**src/rtl/mem_fpga_arbiter.sv**
```systemverilog
// Two-requester round-robin arbiter in front of a single-port on-chip RAM with a fixed read latency.
// Optional grant/conflict statistics are built in when MEM_ARB_STATS_EN is defined.
module mem_fpga_arbiter #(
    parameter int READ_LATENCY = 2
) (
    input  logic        clk_clk,
    input  logic        reset_reset_n,

    input  logic        r0_req,
    input  logic        r0_write,
    input  logic [9:0]  r0_addr,
    input  logic [31:0] r0_wdata,
    input  logic [3:0]  r0_be,
    output logic        r0_gnt,
    output logic        r0_rvalid,
    output logic [31:0] r0_rdata,

    input  logic        r1_req,
    input  logic        r1_write,
    input  logic [9:0]  r1_addr,
    input  logic [31:0] r1_wdata,
    input  logic [3:0]  r1_be,
    output logic        r1_gnt,
    output logic        r1_rvalid,
    output logic [31:0] r1_rdata,

    output logic [9:0]  mem_address,
    output logic        mem_chipselect,
    output logic        mem_clken,
    output logic        mem_write,
    output logic [31:0] mem_writedata,
    output logic [3:0]  mem_byteenable,
`ifdef MEM_ARB_STATS_EN
    input  logic        stat_clr,
    output logic [15:0] stat_gnt0,
    output logic [15:0] stat_gnt1,
    output logic [15:0] stat_conflict,
`endif
    input  logic [31:0] mem_readdata
);

    // last_grant_r: 1'b1 means r1 was granted most recently, so r0 wins the next contention
    logic                    last_grant_r;
    logic                    gnt0_s;
    logic                    gnt1_s;
    logic                    gnt_any_s;
    logic                    sel_write_s;
    logic [9:0]              sel_addr_s;
    logic [31:0]             sel_wdata_s;
    logic [3:0]              sel_be_s;

    logic [9:0]              mem_address_r;
    logic                    mem_chipselect_r;
    logic                    mem_write_r;
    logic [31:0]             mem_writedata_r;
    logic [3:0]              mem_byteenable_r;

    logic [READ_LATENCY-1:0] tag_valid_r;
    logic [READ_LATENCY-1:0] tag_owner_r;
    logic                    r0_rvalid_r;
    logic                    r1_rvalid_r;

    // Round-robin grant decision; nothing is granted while reset is held
    always_comb begin
        gnt0_s = 1'b0;
        gnt1_s = 1'b0;
        if (!reset_reset_n) begin
            gnt0_s = 1'b0;
            gnt1_s = 1'b0;
        end else if (r0_req && r1_req) begin
            if (last_grant_r) begin
                gnt0_s = 1'b1;
            end else begin
                gnt1_s = 1'b1;
            end
        end else if (r0_req) begin
            gnt0_s = 1'b1;
        end else if (r1_req) begin
            gnt1_s = 1'b1;
        end else begin
            gnt0_s = 1'b0;
            gnt1_s = 1'b0;
        end
    end

    // Select the command fields of the granted requester
    always_comb begin
        sel_write_s = 1'b0;
        sel_addr_s  = 10'd0;
        sel_wdata_s = 32'd0;
        sel_be_s    = 4'd0;
        if (gnt1_s) begin
            sel_write_s = r1_write;
            sel_addr_s  = r1_addr;
            sel_wdata_s = r1_wdata;
            sel_be_s    = r1_be;
        end else begin
            sel_write_s = r0_write;
            sel_addr_s  = r0_addr;
            sel_wdata_s = r0_wdata;
            sel_be_s    = r0_be;
        end
    end

    assign gnt_any_s = gnt0_s | gnt1_s;

    // Remember who was granted last; idle cycles leave it untouched
    always_ff @(posedge clk_clk or negedge reset_reset_n) begin
        if (!reset_reset_n) begin
            last_grant_r <= 1'b1;
        end else if (gnt_any_s) begin
            last_grant_r <= gnt1_s;
        end else begin
            last_grant_r <= last_grant_r;
        end
    end

    // RAM command register; address/data/enables hold when idle
    always_ff @(posedge clk_clk or negedge reset_reset_n) begin
        if (!reset_reset_n) begin
            mem_address_r    <= 10'd0;
            mem_chipselect_r <= 1'b0;
            mem_write_r      <= 1'b0;
            mem_writedata_r  <= 32'd0;
            mem_byteenable_r <= 4'd0;
        end else if (gnt_any_s) begin
            mem_address_r    <= sel_addr_s;
            mem_chipselect_r <= 1'b1;
            mem_write_r      <= sel_write_s;
            mem_writedata_r  <= sel_wdata_s;
            mem_byteenable_r <= sel_be_s;
        end else begin
            mem_chipselect_r <= 1'b0;
            mem_write_r      <= 1'b0;
        end
    end

    // Owner tag pipeline: stage 0 lines up with the chipselect cycle, the rvalid register adds the last cycle
    always_ff @(posedge clk_clk or negedge reset_reset_n) begin
        if (!reset_reset_n) begin
            tag_valid_r <= '0;
            tag_owner_r <= '0;
            r0_rvalid_r <= 1'b0;
            r1_rvalid_r <= 1'b0;
        end else begin
            tag_valid_r[0] <= gnt_any_s & ~sel_write_s;
            tag_owner_r[0] <= gnt1_s;
            for (int i = 1; i < READ_LATENCY; i++) begin
                tag_valid_r[i] <= tag_valid_r[i-1];
                tag_owner_r[i] <= tag_owner_r[i-1];
            end
            r0_rvalid_r <= tag_valid_r[READ_LATENCY-1] & ~tag_owner_r[READ_LATENCY-1];
            r1_rvalid_r <= tag_valid_r[READ_LATENCY-1] &  tag_owner_r[READ_LATENCY-1];
        end
    end

`ifdef MEM_ARB_STATS_EN
    logic [15:0] stat_gnt0_r;
    logic [15:0] stat_gnt1_r;
    logic [15:0] stat_conflict_r;

    function automatic logic [15:0] sat_inc(input logic [15:0] value);
        sat_inc = (value == 16'hFFFF) ? value : value + 16'd1;
    endfunction

    // Saturating statistics counters with synchronous clear
    always_ff @(posedge clk_clk or negedge reset_reset_n) begin
        if (!reset_reset_n) begin
            stat_gnt0_r     <= 16'd0;
            stat_gnt1_r     <= 16'd0;
            stat_conflict_r <= 16'd0;
        end else if (stat_clr) begin
            stat_gnt0_r     <= 16'd0;
            stat_gnt1_r     <= 16'd0;
            stat_conflict_r <= 16'd0;
        end else begin
            stat_gnt0_r     <= gnt0_s ? sat_inc(stat_gnt0_r) : stat_gnt0_r;
            stat_gnt1_r     <= gnt1_s ? sat_inc(stat_gnt1_r) : stat_gnt1_r;
            stat_conflict_r <= (r0_req && r1_req) ? sat_inc(stat_conflict_r) : stat_conflict_r;
        end
    end

    assign stat_gnt0     = stat_gnt0_r;
    assign stat_gnt1     = stat_gnt1_r;
    assign stat_conflict = stat_conflict_r;
`endif

    assign r0_gnt         = gnt0_s;
    assign r1_gnt         = gnt1_s;
    assign r0_rvalid      = r0_rvalid_r;
    assign r1_rvalid      = r1_rvalid_r;
    assign r0_rdata       = mem_readdata;
    assign r1_rdata       = mem_readdata;
    assign mem_address    = mem_address_r;
    assign mem_chipselect = mem_chipselect_r;
    assign mem_write      = mem_write_r;
    assign mem_writedata  = mem_writedata_r;
    assign mem_byteenable = mem_byteenable_r;
    // Clock enable follows the reset pin directly so it is high for every cycle out of reset
    assign mem_clken      = reset_reset_n;

endmodule
```
**config.mk**
```make
export PLATFORM = asap7
export DESIGN_NAME = mem_fpga_arbiter
export DESIGN_NICKNAME = d
export VERILOG_FILES = /design/src/rtl/mem_fpga_arbiter.sv
export SDC_FILE = /design/constraint.sdc
export NUM_CORES = 1
export LEC_CHECK = 0
export BUFFER_PORTS_ARGS = -buffer_cell BUFx2_ASAP7_75t_R
export CORE_ASPECT_RATIO = 1.5
export CORE_MARGIN = 3
export CORE_UTILIZATION = 40
export CORNER = BC
export CTS_CLUSTER_DIAMETER = 40
export DETAILED_ROUTE_END_ITERATION = 10
export GPL_TIMING_DRIVEN = 0
export PLACE_DENSITY_LB_ADDON = 0.12
export SLEW_MARGIN = 20
export SYNTH_ARGS = -nofsm -noshare
export SYNTH_HDL_FRONTEND = slang
export SYNTH_SLANG_ARGS = --single-unit
```
**constraint.sdc**
```tcl
# times in ps, capacitances in fF
create_clock -name clk_clk -period 168 [get_ports clk_clk]
set_clock_uncertainty 20 [all_clocks]
set_input_delay 8.4 -clock clk_clk [delete_from_list [all_inputs] [get_ports clk_clk]]
set_output_delay 8.4 -clock clk_clk [all_outputs]
set_load 2 [all_outputs]
```
==> out/results.tsv, run 1 <==
metric	value	unit
synthesis.area	45.8	um2
synthDistinctLibCells	18	
status	finished, violations left	
placement.io_buffers	214	
final.min_clock_period	188	ps
cts_buffers	5	
nets	973	
crit_fanout	10	
layout-drive-gt1-share	73.9	%
synth_seq_area_share	45.5	%
finalCritPeriodShare	112	%
core	110	um2
whs	2.62	ps
syn_to_final_growth	83.2	%
routabilityCongestion	0.591	
seqPwrFrac	35.4	%
internal_power	1.02	mW
worstSetupPathType	reg2reg	
clkSinkCount	55	
synthDominantCellAreaShare	45.5	%
core.rowCount	47	
setup.worst_path.end_class	flip-flop	
vias	5339	
worst_path_max_delay_cell	DFFASRHQNx1	
swShare	31.5	%
avgRoutedWirePerCell	2.27	um
ant_nets	0	
die_h	19.1	um
insertion_delay	45	ps
synth_cells	356	
drv_cap	0	
ios	247	
grt-ovfl-total	0	
fillers	599	
path_buf_inv	3	
ys_ff_latch	55	
setup_ws	-20.4	ps
syn_area_per_cell	0.129	um2
tightest_slew	199	ps
synth_warnings	1	
clockBufferDepth	2	
drc_errors	0	
drv_slew	0	
dr.pass1.iters	4	
violations	setup timing	
min_path_type	in2reg	
power_switching	0.471	mW
grtUsageTotal	8.34	%
total_leakage_power	45.7	nW
relSlewSlack	37.7	%
finalHoldViolations	0	
drtIter0Drc	64	
power	1.49	mW
combPwrFrac	44.5	%
setup_violations	45	
yosys.area.top_type	DFFASRHQNx1	
dieArea	281	um2
final-instance-count-excl-fill	938	
regArea	20.8	um2
grt_pass1_wl	2880	um
cts_tree	done	
start_kind	flip-flop	
root_buffer	BUFx4	
clk_pin_slew	23	ps
arrival	209	ps
max_stage_delay	48	ps
dp_hpwl	1550	um
p_per_area	17800	nW/um2
cp.required	189	ps
grt_pass1_vias	5086	
max_freq	5.31	GHz
htree_levels	2	
grt_max_degree	56	
pwr-share-clk	20.1	%
final_core_util	76.0	%
die_x	14.7	um
dp_cells	718	
vdd_drop_max	5.87	mV
wl	2130	um
crit_family	flip-flops	
synthTopCellsByArea	DFFASRHQNx1 46%, BUFx2 14%, OA211x2 12%	
multiInputGateArea	15.5	um2
crit_chain	OAI21x1 -> INVx2 -> BUFx6f -> BUFx12f -> OR4x1 -> OA211x2	
rsz0062_at_grt	yes	
antenna_cells	0	
start_util	41.5	%
viasPerCell	5.69	
## per-stage QoR
stage	setup slack, ps	instance area (um2)	TNS, ps
global route	-24.2	83.9	-853
detailed placement	-98.5	66.5	-4697
global placement	-98.5	66.5	-4678
finish	-20.4	83.9	-706
floorplan	-14.1	48.2	-473
CTS	-18.4	79.1	-633
## path summary, 6_finish.rpt
path                                      from                 to  slack (ps)  cells past startpoint
worst min register to register  tag_owner_r[0]     tag_owner_r[1]          11                      1
max in group asynchronous        reset_reset_n       last_grant_r          38                      4
min in group asynchronous        reset_reset_n  mem_writedata[12]           6                      4
worst max register to register    last_grant_r     mem_address[2]         -20                      6
worst min-delay path              r1_wdata[19]  mem_writedata[19]           3                      5
worst max-delay path              last_grant_r     mem_address[2]         -20                      6
## cells in the mapped netlist
| cell | instances |
|---|---|
| INVx1 | 57 |
| NOR2x1 | 3 |
| AOI21x1 | 1 |
| DFFASRHQNx1 | 55 |
| OR4x1 | 46 |
| AND2x4 | 1 |
| BUFx6f | 4 |
| OA21x2 | 1 |
| NAND2x1 | 1 |
| TIEHIx1 | 1 |
| BUFx2 | 85 |
| AND2x2 | 2 |
| OR2x2 | 48 |
| INVx2 | 1 |
| AO21x1 | 1 |
| OAI21x1 | 1 |
| OA211x2 | 47 |
| BUFx3 | 1 |
## worst min-delay path: cells and delay by family
kind	cells	cell delay [ps]
buf+inv	3	34
compound gates	1	24
simple gates	1	15
## power by group through the flow
stage                     Combinational (mW)  Sequential [mW]  Clock, mW
final                                  0.665            0.528      0.301
after global routing                   0.695            0.531      0.316
after CTS                              0.623            0.528      0.304
after detailed placement               0.532            0.543          0
after global placement                 0.528            0.542          0
after floorplan                        0.317            0.539          0
## what timing repair did
action                                  in CTS  in global routing
hold endpoints to repair                   106                 31
endpoints found under the setup margin      52                 48
hold buffers                               148                 55
pin swaps                                   15                  7
gates cloned                                 0                  2
gates resized for setup                      9                 11
setup buffers                                6                  1
## sequential cells by signal, summed over array words and instances (netlist names)
signal          flops
mem_write           1
mem_address        10
r1_rvalid           1
r0_rvalid           1
mem_chipselect      1
last_grant_r        1
tag_owner_r         2
mem_byteenable      4
tag_valid_r         2
mem_writedata      32
## logic make-up (layout without fill, tap and decap cells)
group / Yosys count / count (layout) / share of synthesized area [%]
buffers and inverters: 148 / 582 / 20.6
and+or+nand+nor: 101 / 101 / 20.9
DFF: 55 / 55 / 45.5
AOI/OAI and AO/OA: 51 / 51 / 12.9
other: 1 / 55 / 0.0955
## area by class of cell
class / count / share of cell area [%]
plain buffers: 90 / 8.74
clock buffers: 7 / 1.09
clock inverters: 1 / 0.0869
inverters: 58 / 3.04
multi-input cells: 152 / 18.4
flip-flops and latches: 55 / 24.9
well taps: 94 / 3.27
tie cells: 55 / 2.87
repair buffers: 426 / 37.6
## cell usage in the layout, fill, tap and decap left out, drive strengths merged, types with 3 or more instances in the layout
master	Yosys	layout
TIEHI	1	55
NOR2	3	3
OR4	46	46
OR2	48	48
INV	58	59
DFFASRHQN	55	55
OA211	47	47
BUF	90	523
AND2	3	3
## metal layers
metal | up-vias | wire length, um | track usage, %
M1 | 2027 | - | -
M2 | 2689 | 529 | 12.5
M3 | 494 | 891 | 14.5
M4 | 129 | 481 | 9.04
M5 | 0 | 223 | 5.89
M6 | 0 | 0 | 0
M7 | - | 0 | 0
Note: power is estimated with default switching activity, not from simulation.
==> run 2, diff against run 1 <==
- PLACE_DENSITY: default -> 0.8
- PLACE_DENSITY_LB_ADDON: 0.12 -> default
==> run 2 against run 1 <==
The flow finishes with violations (hold timing, setup timing). Clock-buffer cell count stayed put. Total power is 0.92% lower. Global-route usage is 0.27 points higher. Fmax is 2.0% higher. Largest power group unchanged.
==> out/results.tsv, run 2 (synthesis gave the netlist of run 1 again) <==
metric	value	unit	change
status	finished, violations left		unchanged
violations	hold timing, setup timing		was setup timing
dr.pass1.iters	4		unchanged
layout-drive-gt1-share	73.8	%	was 73.9%
setup.worst_path.end_class	flip-flop		unchanged
tightest_slew	209	ps	was 199 ps
grt_pass1_vias	5158		was 5,086
clockBufferDepth	2		unchanged
crit_fanout	10		unchanged
drv_cap	0		unchanged
dp_cells	718		unchanged
grt-ovfl-total	0		unchanged
relSlewSlack	34.5	%	was 37.7%
cts_buffers	5		unchanged
die_h	19.1	um	unchanged
dp_hpwl	1590	um	was 1550 um
wl	2200	um	was 2130 um
stdcell_area	83.3	um2	was 83.9 um2
power	1.48	mW	was 1.49 mW
nets	970		was 973
antenna_cells	0		unchanged
routed-wl-m3	935	um	was 891 um
start_kind	flip-flop		unchanged
drv_slew	0		unchanged
placed_cell_area	66.5	um2	unchanged
final_core_util	75.5	%	was 76.0%
start_util	41.5	%	unchanged
placement.io_buffers	214		unchanged
setup_ws	-16.7	ps	was -20.4 ps
root_buffer	BUFx4		unchanged
ant_nets	0		unchanged
grt_pass1_wl	2960	um	was 2880 um
route.m4.wl	446	um	was 481 um
clkSinkCount	55		unchanged
routabilityCongestion	0.556		was 0.591
syn_to_final_growth	81.9	%	was 83.2%
ios	247		unchanged
worstSetupPathType	reg2reg		unchanged
cts_tree	done		unchanged
core.rowCount	47		unchanged
drc_errors	0		unchanged
p_per_area	17800	nW/um2	about the same
final_cell_mix	494 x BUFx2, 57 x INVx1, 55 x DFFASRHQNx1, 55 x TIEHIx1, 48 x OR2x2		was 495 x BUFx2, 57 x INVx1, 55 x DFFASRHQNx1, 55 x TIEHIx1, 48 x OR2x2
die_x	14.7	um	unchanged
clk_pin_slew	22	ps	was 23 ps
drtIter0Drc	83		was 64
insertion_delay	43	ps	was 45 ps
dieArea	281	um2	unchanged
grt_max_degree	56		unchanged
vdd_drop_max	6.84	mV	was 5.87 mV
drt-m2-wl	573	um	was 529 um
setup_violations	45		unchanged
finalHoldViolations	4		was 0
whs	-4.45	ps	was 2.62 ps
htree_levels	2		unchanged
max_freq	5.41	GHz	was 5.31 GHz
finalCritPeriodShare	110	%	was 112%
largest_register_ffs	32		unchanged
post-place-ws	-97.8	ps	was -98.5 ps
core	110	um2	unchanged
viasPerCell	5.74		was 5.69
final.min_clock_period	185	ps	was 188 ps
vias	5359		was 5,339
final_common_cell	BUFx2		unchanged
grtUsageTotal	8.62	%	was 8.34%
rr_worst_depth	6		unchanged
final-instance-count-excl-fill	934		was 938
min_path_type	in2async		was in2reg
rsz0062_at_grt	yes		unchanged
cp.required	188	ps	was 189 ps
total_leakage_power	45.1	nW	was 45.7 nW
arrival	205	ps	was 209 ps
avgRoutedWirePerCell	2.35	um	was 2.27 um
## run 2: cell types whose count changed in the layout (fill, tap and decap cells not counted), sizes merged
cell | previous run | this run
BUF | 523 | 520
INV | 59 | 58
## run 2: power by group
group / internal (mW) / total [mW] / switching (mW)
registers: 0.505 / 0.528 / 0.0233
logic: 0.370 / 0.662 / 0.292
clock network: 0.139 / 0.289 / 0.150
total: 1.01 / 1.48 / 0.465
## run 2: worst paths after layout
kind	startpoint	to	slack, ps
worst max-delay path	last_grant_r	mem_writedata[11]	-17
worst min-delay path	reset_reset_n	mem_writedata[13]	-4
worst max register to register	last_grant_r	mem_writedata[11]	-17
worst min register to register	tag_valid_r[0]	tag_valid_r[1]	9
max in group asynchronous	reset_reset_n	last_grant_r	38
min in group clk_clk	r1_wdata[29]	mem_writedata[29]	3
## run 2: area by class of cell
cell class	count	area, um2
buffer	90	7.10
inverter	58	2.55
tap	94	2.74
timing repair buffer	423	31.2
sequential	55	20.8
multi-input combinational	152	15.5
fill	532	27.0
clock buffer	7	0.919
tie	55	2.41
## run 2: worst max-delay path, stage by stage (launching register included)
cell and delay (ps):
DFFASRHQNx1 48, OAI21x1 17, INVx2 11, BUFx6f 17, BUFx6f 16, OR4x1 24
OA211x2 26
## run 2: repair_timing
action | CTS | global route
hold buffers | 148 | 54
setup buffers | 5 | 1
pin swaps | 26 | 5
gates resized for setup | 11 | 4
cloned | 1 | 0
endpoints found under the setup margin | 52 | 48
endpoints found under the hold margin | 106 | 28
## run 2: per-layer routing
layer / part of all wire, % / track usage [%] / vias up
M3: 43 / 16.0 / 515
M5: 11 / 5.49 / 2
M1: - / - / 2020
M7: 0 / 0 / -
M6: 0 / 0 / 0
M2: 26 / 13.5 / 2679
M4: 20 / 7.87 / 143
## run 2: per-stage QoR
step	hold WS, ps	setup TNS, ps
finish	-4.45	-583
global route	1.14	-762
CTS	-19.2	-653
detailed placement	9.55	-4605
global placement	9.44	-4510
floorplan	-37.4	-473
